### src/rtl/video_timing_pkg.sv
// Shared types, standard mode constants and a width helper for the raster
// timing generator.
package video_timing_pkg;

  // 800x600 @ 60 Hz, 40 MHz pixel clock
  localparam int M800_H_TOTAL  = 1056;
  localparam int M800_H_SYNC   = 128;
  localparam int M800_H_BPORCH = 88;
  localparam int M800_H_RES    = 800;
  localparam int M800_V_TOTAL  = 628;
  localparam int M800_V_SYNC   = 4;
  localparam int M800_V_BPORCH = 23;
  localparam int M800_V_RES    = 600;
  localparam logic M800_HS_POL = 1'b1;
  localparam logic M800_VS_POL = 1'b1;

  // 1024x768 @ 60 Hz, 65 MHz pixel clock
  localparam int M1024_H_TOTAL  = 1344;
  localparam int M1024_H_SYNC   = 136;
  localparam int M1024_H_BPORCH = 160;
  localparam int M1024_H_RES    = 1024;
  localparam int M1024_V_TOTAL  = 806;
  localparam int M1024_V_SYNC   = 6;
  localparam int M1024_V_BPORCH = 29;
  localparam int M1024_V_RES    = 768;
  localparam logic M1024_HS_POL = 1'b0;
  localparam logic M1024_VS_POL = 1'b0;

  // 1280x720 @ 60 Hz, 74.25 MHz pixel clock
  localparam int M720_H_TOTAL  = 1650;
  localparam int M720_H_SYNC   = 40;
  localparam int M720_H_BPORCH = 220;
  localparam int M720_H_RES    = 1280;
  localparam int M720_V_TOTAL  = 750;
  localparam int M720_V_SYNC   = 5;
  localparam int M720_V_BPORCH = 20;
  localparam int M720_V_RES    = 720;
  localparam logic M720_HS_POL = 1'b1;
  localparam logic M720_VS_POL = 1'b1;

  // Raw (polarity-free) per-pixel flags carried down the display pipeline.
  typedef struct packed {
    logic hs;
    logic vs;
    logic de;
    logic win;
    logic sof;
  } sync_flags_t;

  // Bits needed to index 0..n-1, never less than one.
  function automatic int width_of(input int n);
    return (n <= 1) ? 1 : $clog2(n);
  endfunction

endpackage

### src/rtl/video_timing_gen_sync_delay_line.sv
// Fixed-depth shift register with a synchronous clear that loads every stage
// with a parameterised idle vector.
module sync_delay_line #(
  parameter int               WIDTH   = 1,
  parameter int               DEPTH   = 1,
  parameter logic [WIDTH-1:0] RST_VAL = '0
) (
  input  logic             clk,
  input  logic             srst,
  input  logic [WIDTH-1:0] din,
  output logic [WIDTH-1:0] dout
);

  logic [WIDTH-1:0] stage_reg [DEPTH];

  always_ff @(posedge clk) begin
    if (srst) begin
      for (int i = 0; i < DEPTH; i++) begin
        stage_reg[i] <= RST_VAL;
      end
    end else begin
      stage_reg[0] <= din;
      for (int i = 1; i < DEPTH; i++) begin
        stage_reg[i] <= stage_reg[i-1];
      end
    end
  end

  assign dout = stage_reg[DEPTH-1];

endmodule

### src/rtl/video_timing_gen.sv
// Raster timing generator: early frame-buffer read strobe plus HS/VS/DE,
// window coordinates and start-of-frame delayed to meet the read data.
module video_timing_gen
  import video_timing_pkg::*;
#(
  parameter int   H_TOTAL  = M800_H_TOTAL,
  parameter int   H_SYNC   = M800_H_SYNC,
  parameter int   H_BPORCH = M800_H_BPORCH,
  parameter int   H_RES    = M800_H_RES,
  parameter int   V_TOTAL  = M800_V_TOTAL,
  parameter int   V_SYNC   = M800_V_SYNC,
  parameter int   V_BPORCH = M800_V_BPORCH,
  parameter int   V_RES    = M800_V_RES,
  parameter int   RD_HRES  = 640,
  parameter int   RD_VRES  = 480,
  parameter logic HS_POL   = M800_HS_POL,
  parameter logic VS_POL   = M800_VS_POL,
  parameter int   DELAY    = 5
) (
  input  logic                         iclk,
  input  logic                         irst,
  input  logic                         ien,
  output logic                         orden,
  output logic                         ohs,
  output logic                         ovs,
  output logic                         ode,
  output logic                         owin,
  output logic [width_of(RD_HRES)-1:0] ox,
  output logic [width_of(RD_VRES)-1:0] oy,
  output logic                         osof
);

  localparam int XW = width_of(RD_HRES);
  localparam int YW = width_of(RD_VRES);
  // One spare count so HA+H_RES == H_TOTAL still fits in the compare.
  localparam int HW = width_of(H_TOTAL + 1);
  localparam int VW = width_of(V_TOTAL + 1);
  localparam int HA = H_SYNC + H_BPORCH;
  localparam int VA = V_SYNC + V_BPORCH;
  localparam int HO = HA + (H_RES - RD_HRES) / 2;
  localparam int VO = VA + (V_RES - RD_VRES) / 2;
  localparam int PW = $bits(sync_flags_t) + XW + YW;

  if (RD_HRES > H_RES) begin : g_bad_rd_hres
    $error("video_timing_gen: RD_HRES exceeds H_RES");
  end
  if (RD_VRES > V_RES) begin : g_bad_rd_vres
    $error("video_timing_gen: RD_VRES exceeds V_RES");
  end
  if (H_SYNC + H_BPORCH + H_RES > H_TOTAL) begin : g_bad_h_total
    $error("video_timing_gen: horizontal timing exceeds H_TOTAL");
  end
  if (V_SYNC + V_BPORCH + V_RES > V_TOTAL) begin : g_bad_v_total
    $error("video_timing_gen: vertical timing exceeds V_TOTAL");
  end
  if (DELAY < 1) begin : g_bad_delay
    $error("video_timing_gen: DELAY must be at least 1");
  end

  logic          idle;
  logic [HW-1:0] h_cnt_reg;
  logic [VW-1:0] v_cnt_reg;
  logic          h_last;
  logic          v_last;

  // Disabled means parked at the origin with a flushed pipeline.
  assign idle   = irst || !ien;
  assign h_last = (h_cnt_reg == HW'(H_TOTAL - 1));
  assign v_last = (v_cnt_reg == VW'(V_TOTAL - 1));

  always_ff @(posedge iclk) begin
    if (idle) begin
      h_cnt_reg <= '0;
      v_cnt_reg <= '0;
    end else if (h_last) begin
      h_cnt_reg <= '0;
      v_cnt_reg <= v_last ? '0 : v_cnt_reg + VW'(1);
    end else begin
      h_cnt_reg <= h_cnt_reg + HW'(1);
    end
  end

  logic          h_act;
  logic          v_act;
  logic          h_in_win;
  logic          v_in_win;
  sync_flags_t   flags_a;
  logic [XW-1:0] x_a;
  logic [YW-1:0] y_a;

  assign h_act    = (h_cnt_reg >= HW'(HA)) && (h_cnt_reg < HW'(HA + H_RES));
  assign v_act    = (v_cnt_reg >= VW'(VA)) && (v_cnt_reg < VW'(VA + V_RES));
  assign h_in_win = (h_cnt_reg >= HW'(HO)) && (h_cnt_reg < HW'(HO + RD_HRES));
  assign v_in_win = (v_cnt_reg >= VW'(VO)) && (v_cnt_reg < VW'(VO + RD_VRES));

  always_comb begin
    flags_a     = '0;
    x_a         = '0;
    y_a         = '0;
    flags_a.hs  = (h_cnt_reg < HW'(H_SYNC));
    flags_a.vs  = (v_cnt_reg < VW'(V_SYNC));
    flags_a.de  = h_act && v_act;
    flags_a.win = h_in_win && v_in_win;
    flags_a.sof = (h_cnt_reg == HW'(HO)) && (v_cnt_reg == VW'(VO));
    if (flags_a.win) begin
      x_a = XW'(h_cnt_reg - HW'(HO));
      y_a = YW'(v_cnt_reg - VW'(VO));
    end
  end

  sync_flags_t   flags_reg;
  logic [XW-1:0] x_reg;
  logic [YW-1:0] y_reg;

  always_ff @(posedge iclk) begin
    if (idle) begin
      flags_reg <= '0;
      x_reg     <= '0;
      y_reg     <= '0;
    end else begin
      flags_reg <= flags_a;
      x_reg     <= x_a;
      y_reg     <= y_a;
    end
  end

  // The read strobe leaves here; the memory latency is covered by the delay line.
  assign orden = flags_reg.win;

  logic [PW-1:0] pipe_in;
  logic [PW-1:0] pipe_out;
  sync_flags_t   flags_d;
  logic [XW-1:0] x_d;
  logic [YW-1:0] y_d;

  assign pipe_in = {flags_reg, x_reg, y_reg};

  sync_delay_line #(
    .WIDTH   (PW),
    .DEPTH   (DELAY),
    .RST_VAL ('0)
  ) u_delay (
    .clk  (iclk),
    .srst (idle),
    .din  (pipe_in),
    .dout (pipe_out)
  );

  assign {flags_d, x_d, y_d} = pipe_out;

  assign ohs  = flags_d.hs ? HS_POL : ~HS_POL;
  assign ovs  = flags_d.vs ? VS_POL : ~VS_POL;
  assign ode  = flags_d.de;
  assign owin = flags_d.win;
  assign osof = flags_d.sof;
  assign ox   = x_d;
  assign oy   = y_d;

endmodule

### config.mk
export PLATFORM = asap7
export DESIGN_NAME = video_timing_gen
export DESIGN_NICKNAME = d
export VERILOG_FILES = /design/src/rtl/video_timing_pkg.sv /design/src/rtl/video_timing_gen_sync_delay_line.sv /design/src/rtl/video_timing_gen.sv
export SDC_FILE = /design/constraint.sdc
export NUM_CORES = 1
export LEC_CHECK = 0
export BUFFER_PORTS_ARGS = -buffer_cell BUFx3_ASAP7_75t_R
export CAP_MARGIN = 20
export CORE_MARGIN = 1
export CORE_UTILIZATION = 60
export CORNER = TC
export DETAILED_ROUTE_END_ITERATION = 16
export GPL_TIMING_DRIVEN = 0
export PLACE_DENSITY_LB_ADDON = 0.15
export RECOVER_POWER = 100
export SYNTH_ARGS = -nofsm -noshare
export SYNTH_HDL_FRONTEND = slang
export SYNTH_SLANG_ARGS = --single-unit
### constraint.sdc
# times in ps, capacitances in fF
create_clock -name iclk -period 320 [get_ports iclk]
set_clock_uncertainty 5 [all_clocks]
set_input_delay 16 -clock iclk [delete_from_list [all_inputs] [get_ports iclk]]
set_output_delay 16 -clock iclk [all_outputs]
set_load 0.5 [all_outputs]
==> results of run 1 <==
==> cell usage in the layout, fill, tap and decap left out, types with 4 or more instances in the layout <==
cell and count:
OR3x1 14, XNOR2x2 5, OA211x2 8, INVx3 5
INVx1 38, AND4x1 6, BUFx3 4, NAND2x1 11
NOR2x1 121, OAI21x1 11, OR4x1 9, DFFHQNx1 165
XOR2x2 8, BUFx2 85, AND3x2 4, AND3x1 31
BUFx10 17, AND2x2 11, AO21x1 6
==> timing repair <==
action                    in CTS  in global routing
hold buffers                   7                  0
hold endpoints to repair      13                  0
gates resized for setup        0                  0
==> worst reg2reg max path, delay by kind of cell, from the launching register on <==
kind            cells  stage delay, ps
buf+inv             4             106
compound gates      1              16
flops               1              48
simple gates        3             111
==> stage by stage <==
step                instances  worst slack, ps  power [mW]  utilization (%)
global placement          636            31.08      0.6528            65.11
CTS                       674            26.83       1.153            69.55
detailed placement        636            26.22      0.6530            65.11
floorplan                 525            39.15      0.6501                -
global route              674            12.01       1.171            69.19
finish                    674            20.86       1.146            69.19
==> synthesized netlist by cell type <==
cell	n	area share, %
AO221x1	1	0.18
OR4x1	9	1.1
OR2x2	2	0.22
BUFx6f	4	0.73
OA211x2	8	1.2
NOR2x1	121	13
OA31x2	2	0.55
INVx1	38	2.1
BUFx3	4	0.44
AND5x1	3	0.44
XOR2x2	8	1.6
AO21x1	6	0.66
NAND2x1	11	1.2
AND4x1	6	0.76
AOI22x1	1	0.18
OA21x2	2	0.25
OR2x4	1	0.15
NAND3x1	1	0.20
OR4x2	1	0.15
OAI21x1	11	1.6
OR5x1	3	0.44
DFFHQNx1	165	60
AND3x2	4	0.51
XNOR2x2	5	1.0
AOI21x1	3	0.44
BUFx2	48	4.4
OR3x1	14	1.5
AND2x2	11	1.2
AND3x1	31	3.4
OA22x2	1	0.18
==> worst max path at each step <==
| stage | startpoint | endpoint | slack [ps] | cells past startpoint |
|---|---|---|---|---|
| final | h_cnt_reg[3] | v_cnt_reg[7] | 21 | 8 |
| after global routing | h_cnt_reg[3] | v_cnt_reg[3] | 12 | 8 |
| after CTS | h_cnt_reg[3] | v_cnt_reg[7] | 27 | 8 |
| after detailed placement | h_cnt_reg[3] | v_cnt_reg[7] | 26 | 8 |
| after global placement | h_cnt_reg[3] | v_cnt_reg[3] | 31 | 8 |
| after floorplan | h_cnt_reg[3] | v_cnt_reg[3] | 39 | 8 |
==> area by class of cell <==
type	instances	area [um^2]
well taps	84	2.449
fillers	598	40.18
plain buffers	56	4.345
flip-flops and latches	165	48.11
multi-input cells	266	25.91
repair buffers	34	2.493
clock buffers	22	4.272
inverters	38	1.662
clock inverters	9	1.006
==> power by group <==
group          switching, mW  internal, mW  total [mW]  leakage [nW]
Combinational         0.0142       0.00541      0.0196          35.9
Clock                  0.224         0.288       0.512          7.26
Sequential          0.000884         0.614       0.614          36.1
==> cells by family after synthesis <==
| family | Yosys count | synth area share, % |
|---|---|---|
| AND/OR/NAND/NOR | 218 | 24.53 |
| flip-flops | 165 | 60.05 |
| AO/OA/AOI/OAI | 35 | 5.205 |
| XOR/XNOR | 13 | 2.602 |
| buffers and inverters | 94 | 7.607 |
==> routing by layer <==
metal | vias to the layer above | wire, um
M7 | - | 0
M6 | 2 | 0
M5 | 2 | 20
M4 | 19 | 69
M3 | 115 | 483
M2 | 2005 | 281
M1 | 1746 | -
==> results.txt, run 1 <==
Status - finished clean
# diodes - 0
Layout cell share with drive strength beyond 1 - 28.14%
IO Port Bufs - 27
Critical Path Max Stage Delay - 48 ps
WP buf/inv - 4
Worst r2r src - h_cnt_reg[3]
Largest net degree at the start of global routing - 17
Routed vias - 3,889
CP max FO - 10
Worst hold slack - 12.80 ps
F_max - 3.343 GHz
WHS Path Cells - 6
Syn Nets - 528
Final Hold Vio Count - 0
Detail Placement HPWL - 629.6 um
Wirelength per Cell - 1.267 um
GR Util M3 - 15.05%
Worst min-delay path class - in2reg
Arr. time, crit path - 363 ps
Num CTS Buffers - 17
Clk sinks - 165
Leakage - 79.27 nW
Final period util - 93.48%
Design Area, Final - 90.25 um^2
Minimum clock period - 299.1 ps
Drt total wl - 854 um
R2R setup slack - 21 ps
Total track usage - 6.489%
YS warnings - 2
Worst r2r dst - v_cnt_reg[7]
Largest delay share family, worst path - simple AND/OR/NAND/NOR gates
Hold_sp - ien
Routability cong. - 0.5065
M4 Use GR - 3.312%
Area grow syn2layout - 12.65%
Startpoint Class - flip-flop
GRT busiest layer - M3
Mapped Cells - 525
Total grt overflow - 0
Drt pass-1 iters - 4
Setup violators final - 0
Slew HR - 80.33%
Cell area after synthesis - 80.12 um^2
Critical Path End Type - flip-flop
Slew at the pin closest to its max-slew limit - 62.95 ps
First-pass GRT wire length - 1.509 mm
Max reg flops - 120
IO Count - 28
Setup Fix Bufs, Post-CTS - 0
Synth cell types - 30
RSZ-0062 raised after global routing - false
Nets - 581
Detailed router's first-iteration violation count - 123
Seq/Total Area, Yosys - 60.05%
Seq cells post-synth - 165
Slowest-stage cell, CP - DFFHQNx1
Die width - 13.56 um
Worst Setup Path Type - reg2reg
VDD IR-drop max - 5959 uV
Die height - 13.56 um
DRC errors left - 0
Fin. max-slew vios - 0
CTS tree - built
Reg2reg path depth - 8
Die Area - 183.7 um^2
Hold EP - u_delay.stage_reg[0][20]
Core area - 130.4 um^2
Clock latency at the later pin of the worst-skew pair - 85 ps
Maxcap violations - 0
# H-tree levels - 4
CTS root buf - BUFx4
Average vias per placed instance - 5.770
Most frequent CP cell - BUFx6f
Pwr Density - 12,700 nW/um^2
Worst-path clk slew - 16 ps
Placed Area - 84.93 um^2
Initial core utilization - 61.42%
Critical path required time - 384 ps
Routed Antenna Nets - 0
Vias in the first global route - 3,776
GRT M2 Usage - 10.73%
Maximum clock path buffer count - 2
Critical-path cell list - BUFx2 > OR4x1 > BUFx6f > OR4x1 > BUFx6f > BUFx6f > OAI21x1 > AND3x2
Cell Rows - 42
Syn Area/Cell - 0.1526 um^2
TNS Setup - 0 ps
(Power assumes the default switching activity.)
==> run 2, diff against run 1 <==
--- a/config.mk
+++ b/config.mk
@@ -5,6 +5,7 @@
 export SDC_FILE = /design/constraint.sdc
 export NUM_CORES = 1
 export LEC_CHECK = 0
+export ABC_AREA = 1
 export BUFFER_PORTS_ARGS = -buffer_cell BUFx3_ASAP7_75t_R
 export CAP_MARGIN = 20
 export CORE_MARGIN = 1
@@ -14,6 +15,7 @@
 export GPL_TIMING_DRIVEN = 0
 export PLACE_DENSITY_LB_ADDON = 0.15
 export RECOVER_POWER = 100
+export SLEW_MARGIN = 20
 export SYNTH_ARGS = -nofsm -noshare
 export SYNTH_HDL_FRONTEND = slang
 export SYNTH_SLANG_ARGS = --single-unit
==> results.txt, run 2 <==
Most frequent cell after synthesis - DFFHQNx1
Num CTS Buffers - 17 (unchanged)
Seq cells post-synth - 165 (unchanged)
Nets - 599 (+3.1%)
Routed length on M2 - 319 um (+14%)
Drt total wl - 860 um (+0.70%)
Setup Fix Bufs, Post-CTS - 0 (unchanged)
Top post-synthesis cells by count - DFFHQNx1, NOR2x1, INVx1
F_max - 3.330 GHz (-0.40%)
Routability cong. - 0.5139 (+1.5%)
Setup violators final - 0 (unchanged)
Pwr Density - 13,250 nW/um^2 (+4.3%)
Largest family of logic cells by synthesized area - simple AND/OR/NAND/NOR gates
Syn Area/Cell - 0.1505 um^2 (-1.4%)
Average vias per placed instance - 5.486 (-4.9%)
Reg2reg path depth - 7 (-1)
DRC errors left - 0 (unchanged)
Maximum clock path buffer count - 2 (unchanged)
Slew HR - 77.44% (-2.9 points)
Worst Setup Path Type - reg2reg
First-pass GRT wire length - 1.513 mm (+0.27%)
Detail Placement HPWL - 656.1 um (+4.2%)
Mapped Cells - 545 (+3.8%)
Die Area - 187.5 um^2 (+2.0%)
Top_reg_cell synth - DFFHQNx1
Simple-gate share of the synthesized area - 28.17% (+3.6 points)
Cell area after synthesis - 82.03 um^2 (+2.4%)
M4 wire len - 47 um (-32%)
Total grt overflow - 0 (unchanged)
Core area - 135.4 um^2 (+3.8%)
Post-synth top area cell - DFFHQNx1
Routed vias - 3,813 (-2.0%)
Max reg flops - 120 (unchanged)
Placed cells - 658 (+3.5%)
IO Count - 28 (unchanged)
Critical path required time - 383 ps (about the same)
RSZ-0062 raised after global routing - false
YS warnings - 2 (unchanged)
Wire length on M3 - 474 um (-1.9%)
Initial core utilization - 60.57% (-0.85 points)
Area grow syn2layout - 12.90%
Maxcap violations - 0 (unchanged)
TNS Setup - 0 ps (unchanged)
Worst min-delay path class - in2reg
Most common cell after layout, fill and taps aside - DFFHQNx1
CTS tree - built
Final Hold Vio Count - 0 (unchanged)
Status - finished clean
CP max FO - 6 (-4)
CTS root buf - BUFx4
Fin. max-slew vios - 0 (unchanged)
Startpoint Class - flip-flop
Complex-gate fraction of the synthesized area - 4.497% (-0.71 points)
Synth area leaders - DFFHQNx1, NOR2x1, BUFx2
Wirelength per Cell - 1.237 um (-2.3%)
Clk sinks - 165 (unchanged)
IO Port Bufs - 27 (unchanged)
Leakage - 79.61 nW (+0.44%)
Util after Layout - 68.39% (-0.80 points)
Syn Nets - 548 (+3.8%)
Arr. time, crit path - 364 ps (about the same)
Total track usage - 6.275% (-0.21 points)
Post-synth ARST share - 0% (unchanged)
VDD IR-drop max - 6366 uV (+6.8%)
Post-synth top area share - 58.66% (-1.4 points)
Worst-path clk slew - 16 ps (about the same)
Seq/Total Area, Yosys - 58.66% (-1.4 points)
Commonest cells after routing, fill and taps aside - DFFHQNx1, NOR2x1, BUFx2, INVx1
Detailed router's first-iteration violation count - 98 (-20%)
Routed Antenna Nets - 0 (unchanged)
Cell Rows - 43 (+2.4%)
Minimum clock period - 300.3 ps (+1.188 ps)
Critical Path End Type - flip-flop
Synth cell types - 30 (unchanged)
Layout cell share with drive strength beyond 1 - 24.47% (-3.7 points)
Drt pass-1 iters - 2 (-2)
Die width - 13.69 um (+1.0%)
Clock latency at the later pin of the worst-skew pair - 85 ps (about the same)
Final period util - 93.85% (+0.37 points)
Post-route insts no fill - 695 (+3.1%)
# diodes - 0 (unchanged)
Largest net degree at the start of global routing - 17 (unchanged)
XOR/XNOR Fraction of Synth Area - 1.760% (-0.84 points)
# H-tree levels - 4 (unchanged)
WHS Path Cells - 7 (+1)
Die height - 13.69 um (+1.0%)
Slew at the pin closest to its max-slew limit - 72.18 ps (+9.236 ps)
Adder-cell share of the synthesized area - 0% (unchanged)
Fill count - 601 (+0.50%)
Vias in the first global route - 3,658 (-3.1%)
## run 2: report_power, final
group / switching, mW / internal, mW
clock: 0.224 / 0.368
sequential: 0.000721 / 0.613
combinational: 0.0152 / 0.00557
## run 2: logic make-up after synthesis
family | after synthesis
AOI/OAI and AO/OA | 34
xor gates and xnor gates | 9
buffers and inverters | 96
DFF | 165
and+or+nand+nor | 241
## run 2: layout make-up
cell class	instances	area, um^2	area share, %
Buffer	37	3.003	3.243
Clock buffer	27	5.570	6.014
Clock inverter	5	0.6853	0.7399
Inverter	59	2.668	2.881
Multi-Input combinational cell	284	27.72	29.93
Sequential cell	165	48.11	51.95
Tap cell	86	2.508	2.708
Timing Repair Buffer	32	2.347	2.535
## run 2: timing repair
action	4_1_cts	5_1_grt
hold buffers	5	0
gates resized for setup	0	0
hold endpoints to repair	10	0
## run 2: critical path, stage by stage, from the launching register on
cell	delay, ps
DFFHQNx1	65
NOR2x1	33
NAND2x2	28
NOR2x1	24
NAND3x1	44
OAI21x1	37
BUFx2	32
AOI211x1	14
## run 2: through the flow
step	total power [mW]	hold slack, ps	area [um^2]	setup slack (ps)
floorplan	0.6513	43.13	82.03	43.17
global placement	0.6541	43.82	86.90	16.12
detailed placement	0.6544	44.08	86.90	11.64
CTS	1.233	14.09	93.52	12.64
global route	1.251	14.05	92.61	10.89
finish	1.227	14.87	92.61	19.67
## run 2: worst paths after layout
check                        endpoint  slack [ps]                startpoint
max                      v_cnt_reg[2]          20              h_cnt_reg[0]
min                      v_cnt_reg[7]          15                       ien
max reg2reg              v_cnt_reg[2]          20              h_cnt_reg[0]
min reg2reg  u_delay.stage_reg[0][73]          38  u_delay.stage_reg[0][49]
## run 2: layer usage
layer  vias to the layer above  global-route usage [%]  part of all wire (%)
M3                         122                   13.92                    55
M7                           -                       0                     0
M4                          22                   2.706                   5.5
M5                           0                   2.259                   2.1
M1                        1735                       -                     -
M2                        1934                   11.60                    37
M6                           0                       0                     0
==> run 3, diff against run 2 <==
--- a/config.mk
+++ b/config.mk
@@ -9,11 +9,11 @@
 export BUFFER_PORTS_ARGS = -buffer_cell BUFx3_ASAP7_75t_R
 export CAP_MARGIN = 20
 export CORE_MARGIN = 1
-export CORE_UTILIZATION = 60
+export CORE_UTILIZATION = 55
 export CORNER = TC
 export DETAILED_ROUTE_END_ITERATION = 16
 export GPL_TIMING_DRIVEN = 0
-export PLACE_DENSITY_LB_ADDON = 0.15
+export PLACE_DENSITY = 0.8
 export RECOVER_POWER = 100
 export SLEW_MARGIN = 20
 export SYNTH_ARGS = -nofsm -noshare
==> results.txt, run 3 (synthesis results as in run 2) <==
Most frequent CP cell - NOR2x1
Maximum clock path buffer count - 2 (unchanged)
# diodes - 0 (unchanged)
VDD IR-drop max - 4140 uV (-35%)
Wirelength per Cell - 1.297 um (+4.8%)
Clk sinks - 165 (unchanged)
Routed vias - 3,903 (+2.4%)
Total grt overflow - 0 (unchanged)
IO Port Bufs - 27 (unchanged)
Critical-path cell list - NOR2x1 > NAND2x2 > NOR2x1 > NAND3x1 > OAI21x1 > BUFx2 > AOI211x1
IO Count - 28 (unchanged)
Final period util - 94.81% (+0.96 points)
F_max - 3.296 GHz (-1.0%)
Critical Path Max Stage Delay - 70 ps (+5 ps)
PnR Total Power - 1.186 mW (-3.4%)
Slowest-stage cell, CP - DFFHQNx1
Area grow syn2layout - 12.73%
Routed Antenna Nets - 0 (unchanged)
Largest delay share family, worst path - simple AND/OR/NAND/NOR gates
Final WS setup - 16.60 ps (-3.069 ps)
Hold_sp - ien
Worst r2r src - h_cnt_reg[0]
Average vias per placed instance - 5.600 (+2.1%)
Worst min-delay path class - in2reg
Hold EP - v_cnt_reg[6]
Critical Path End Type - flip-flop
GRT M2 Usage - 10.88% (-0.72 points)
Placed Area - 86.96 um^2 (about the same)
Die Area - 202.0 um^2 (+7.7%)
Worst Setup Path Type - reg2reg
Setup Fix Bufs, Post-CTS - 0 (unchanged)
Die width - 14.21 um (+3.8%)
Detail Placement HPWL - 678.3 um (+3.4%)
Final Hold Vio Count - 0 (unchanged)
M4 Use GR - 3.348% (+0.64 points)
Num CTS Buffers - 17 (unchanged)
Worst-path clk slew - 16 ps (about the same)
CTS tree - built
Clock latency at the later pin of the worst-skew pair - 85 ps (about the same)
# H-tree levels - 4 (unchanged)
Drt pass-1 iters - 3 (+1)
Cell Rows - 44 (+2.3%)
Nets - 599 (unchanged)
M4 wire len - 76 um (+62%)
GRT busiest layer - M3
Detailed router's first-iteration violation count - 142 (+45%)
Total track usage - 6.311% (+0.036 points)
Max reg flops - 120 (unchanged)
Slew HR - 77.81% (+0.37 points)
Largest net degree at the start of global routing - 17 (unchanged)
Reg2reg path depth - 7 (unchanged)
Post-Place Setup Slack - 15.46 ps (+3.823 ps)
Worst r2r dst - v_cnt_reg[2]
Drt total wl - 904 um (+5.1%)
Core area - 144.3 um^2 (+6.6%)
Wire length on M3 - 498 um (+5.1%)
Status - finished clean
Maxcap violations - 0 (unchanged)
DRC errors left - 0 (unchanged)
Layout cell share with drive strength beyond 1 - 25.29% (+0.82 points)
Most common cell after layout, fill and taps aside - DFFHQNx1
GR Util M3 - 14.15% (+0.22 points)
Arr. time, crit path - 367 ps (+3 ps)
CP max FO - 6 (unchanged)
Commonest cells after routing, fill and taps aside - DFFHQNx1, NOR2x1, BUFx2, INVx1, NAND2x1
Vias in the first global route - 3,877 (+6.0%)
Critical path required time - 383 ps (about the same)
Die height - 14.21 um (+3.8%)
Routability cong. - 0.5244 (+2.0%)
Fin. max-slew vios - 0 (unchanged)
Startpoint Class - flip-flop
Leakage - 78.98 nW (-0.79%)
CTS root buf - BUFx4
WHS Path Cells - 7 (unchanged)
Routed length on M2 - 304 um (-4.7%)
TNS Setup - 0 ps (unchanged)
Slew at the pin closest to its max-slew limit - 71.01 ps (-1.173 ps)
Minimum clock period - 303.4 ps (+3.069 ps)
Setup violators final - 0 (unchanged)
Design Area, Final - 92.47 um^2 (-0.16%)
R2R setup slack - 17 ps (-3 ps)
Pwr Density - 12,820 nW/um^2 (-3.2%)
WP buf/inv - 1 (unchanged)
First-pass GRT wire length - 1.587 mm (+4.9%)
Initial core utilization - 56.83% (-3.7 points)
RSZ-0062 raised after global routing - false
-- run 3: changes by cell type in the layout (fill, tap and decap cells not counted) --
cell    delta
NOR2x2     +5
BUFx4f     +4
BUFx24     -1
BUFx10     -3
INVx6      +2
NOR2x1     -5
INVx3      -2
-- run 3: cell type report --
| type | count | area [um^2] |
|---|---|---|
| clock inverter | 5 | 0.7727 |
| tap | 88 | 2.566 |
| timing repair buffer | 32 | 2.347 |
| multi-input combinational | 284 | 28.01 |
| fill | 658 | 51.88 |
| sequential | 165 | 48.11 |
| inverter | 59 | 2.668 |
| clock buffer | 27 | 4.986 |
| buffer | 37 | 3.003 |
-- run 3: worst max-delay path by stage --
stage                             from            to  slack (ps)  cells past startpoint
after floorplan           v_cnt_reg[2]      x_reg[2]          43                      8
after global routing      h_cnt_reg[0]  v_cnt_reg[2]           7                      7
after CTS                 h_cnt_reg[0]  v_cnt_reg[2]          19                      7
final                     h_cnt_reg[0]  v_cnt_reg[2]          17                      7
after global placement    h_cnt_reg[0]  v_cnt_reg[5]          19                      7
after detailed placement  h_cnt_reg[0]  v_cnt_reg[5]          15                      7
-- run 3: per-stage QoR --
stage	instances	util (%)	hold slack (ps)
floorplan	545	-	43.13
detailed placement	660	60.24	44.08
finish	697	64.06	12.09
CTS	697	64.48	8.933
global placement	660	60.24	43.88
global route	697	64.06	11.03
-- run 3: power breakdown --
group	total, mW	switching (mW)	internal (mW)
logic	0.0209	0.0153	0.00558
registers	0.614	0.000871	0.613
clock network	0.551	0.227	0.323
-- run 3: timing repair --
action | CTS | global route
hold buffers | 5 | 0
hold endpoints to repair | 11 | 0
gates resized for setup | 0 | 0
-- run 3: per-layer routing --
metal / up-vias / part of all wire, %
M1: 1735 / -
M2: 2010 / 34
M3: 121 / 55
M4: 37 / 8.4
M5: 0 / 2.7
M6: 0 / 0
M7: - / 0
-- run 3: worst register-to-register path, stage by stage (launching register included) --
cell	delay (ps)
DFFHQNx1	70
NOR2x1	37
NAND2x2	30
NOR2x1	25
NAND3x1	44
OAI21x1	27
BUFx2	33
AOI211x1	17
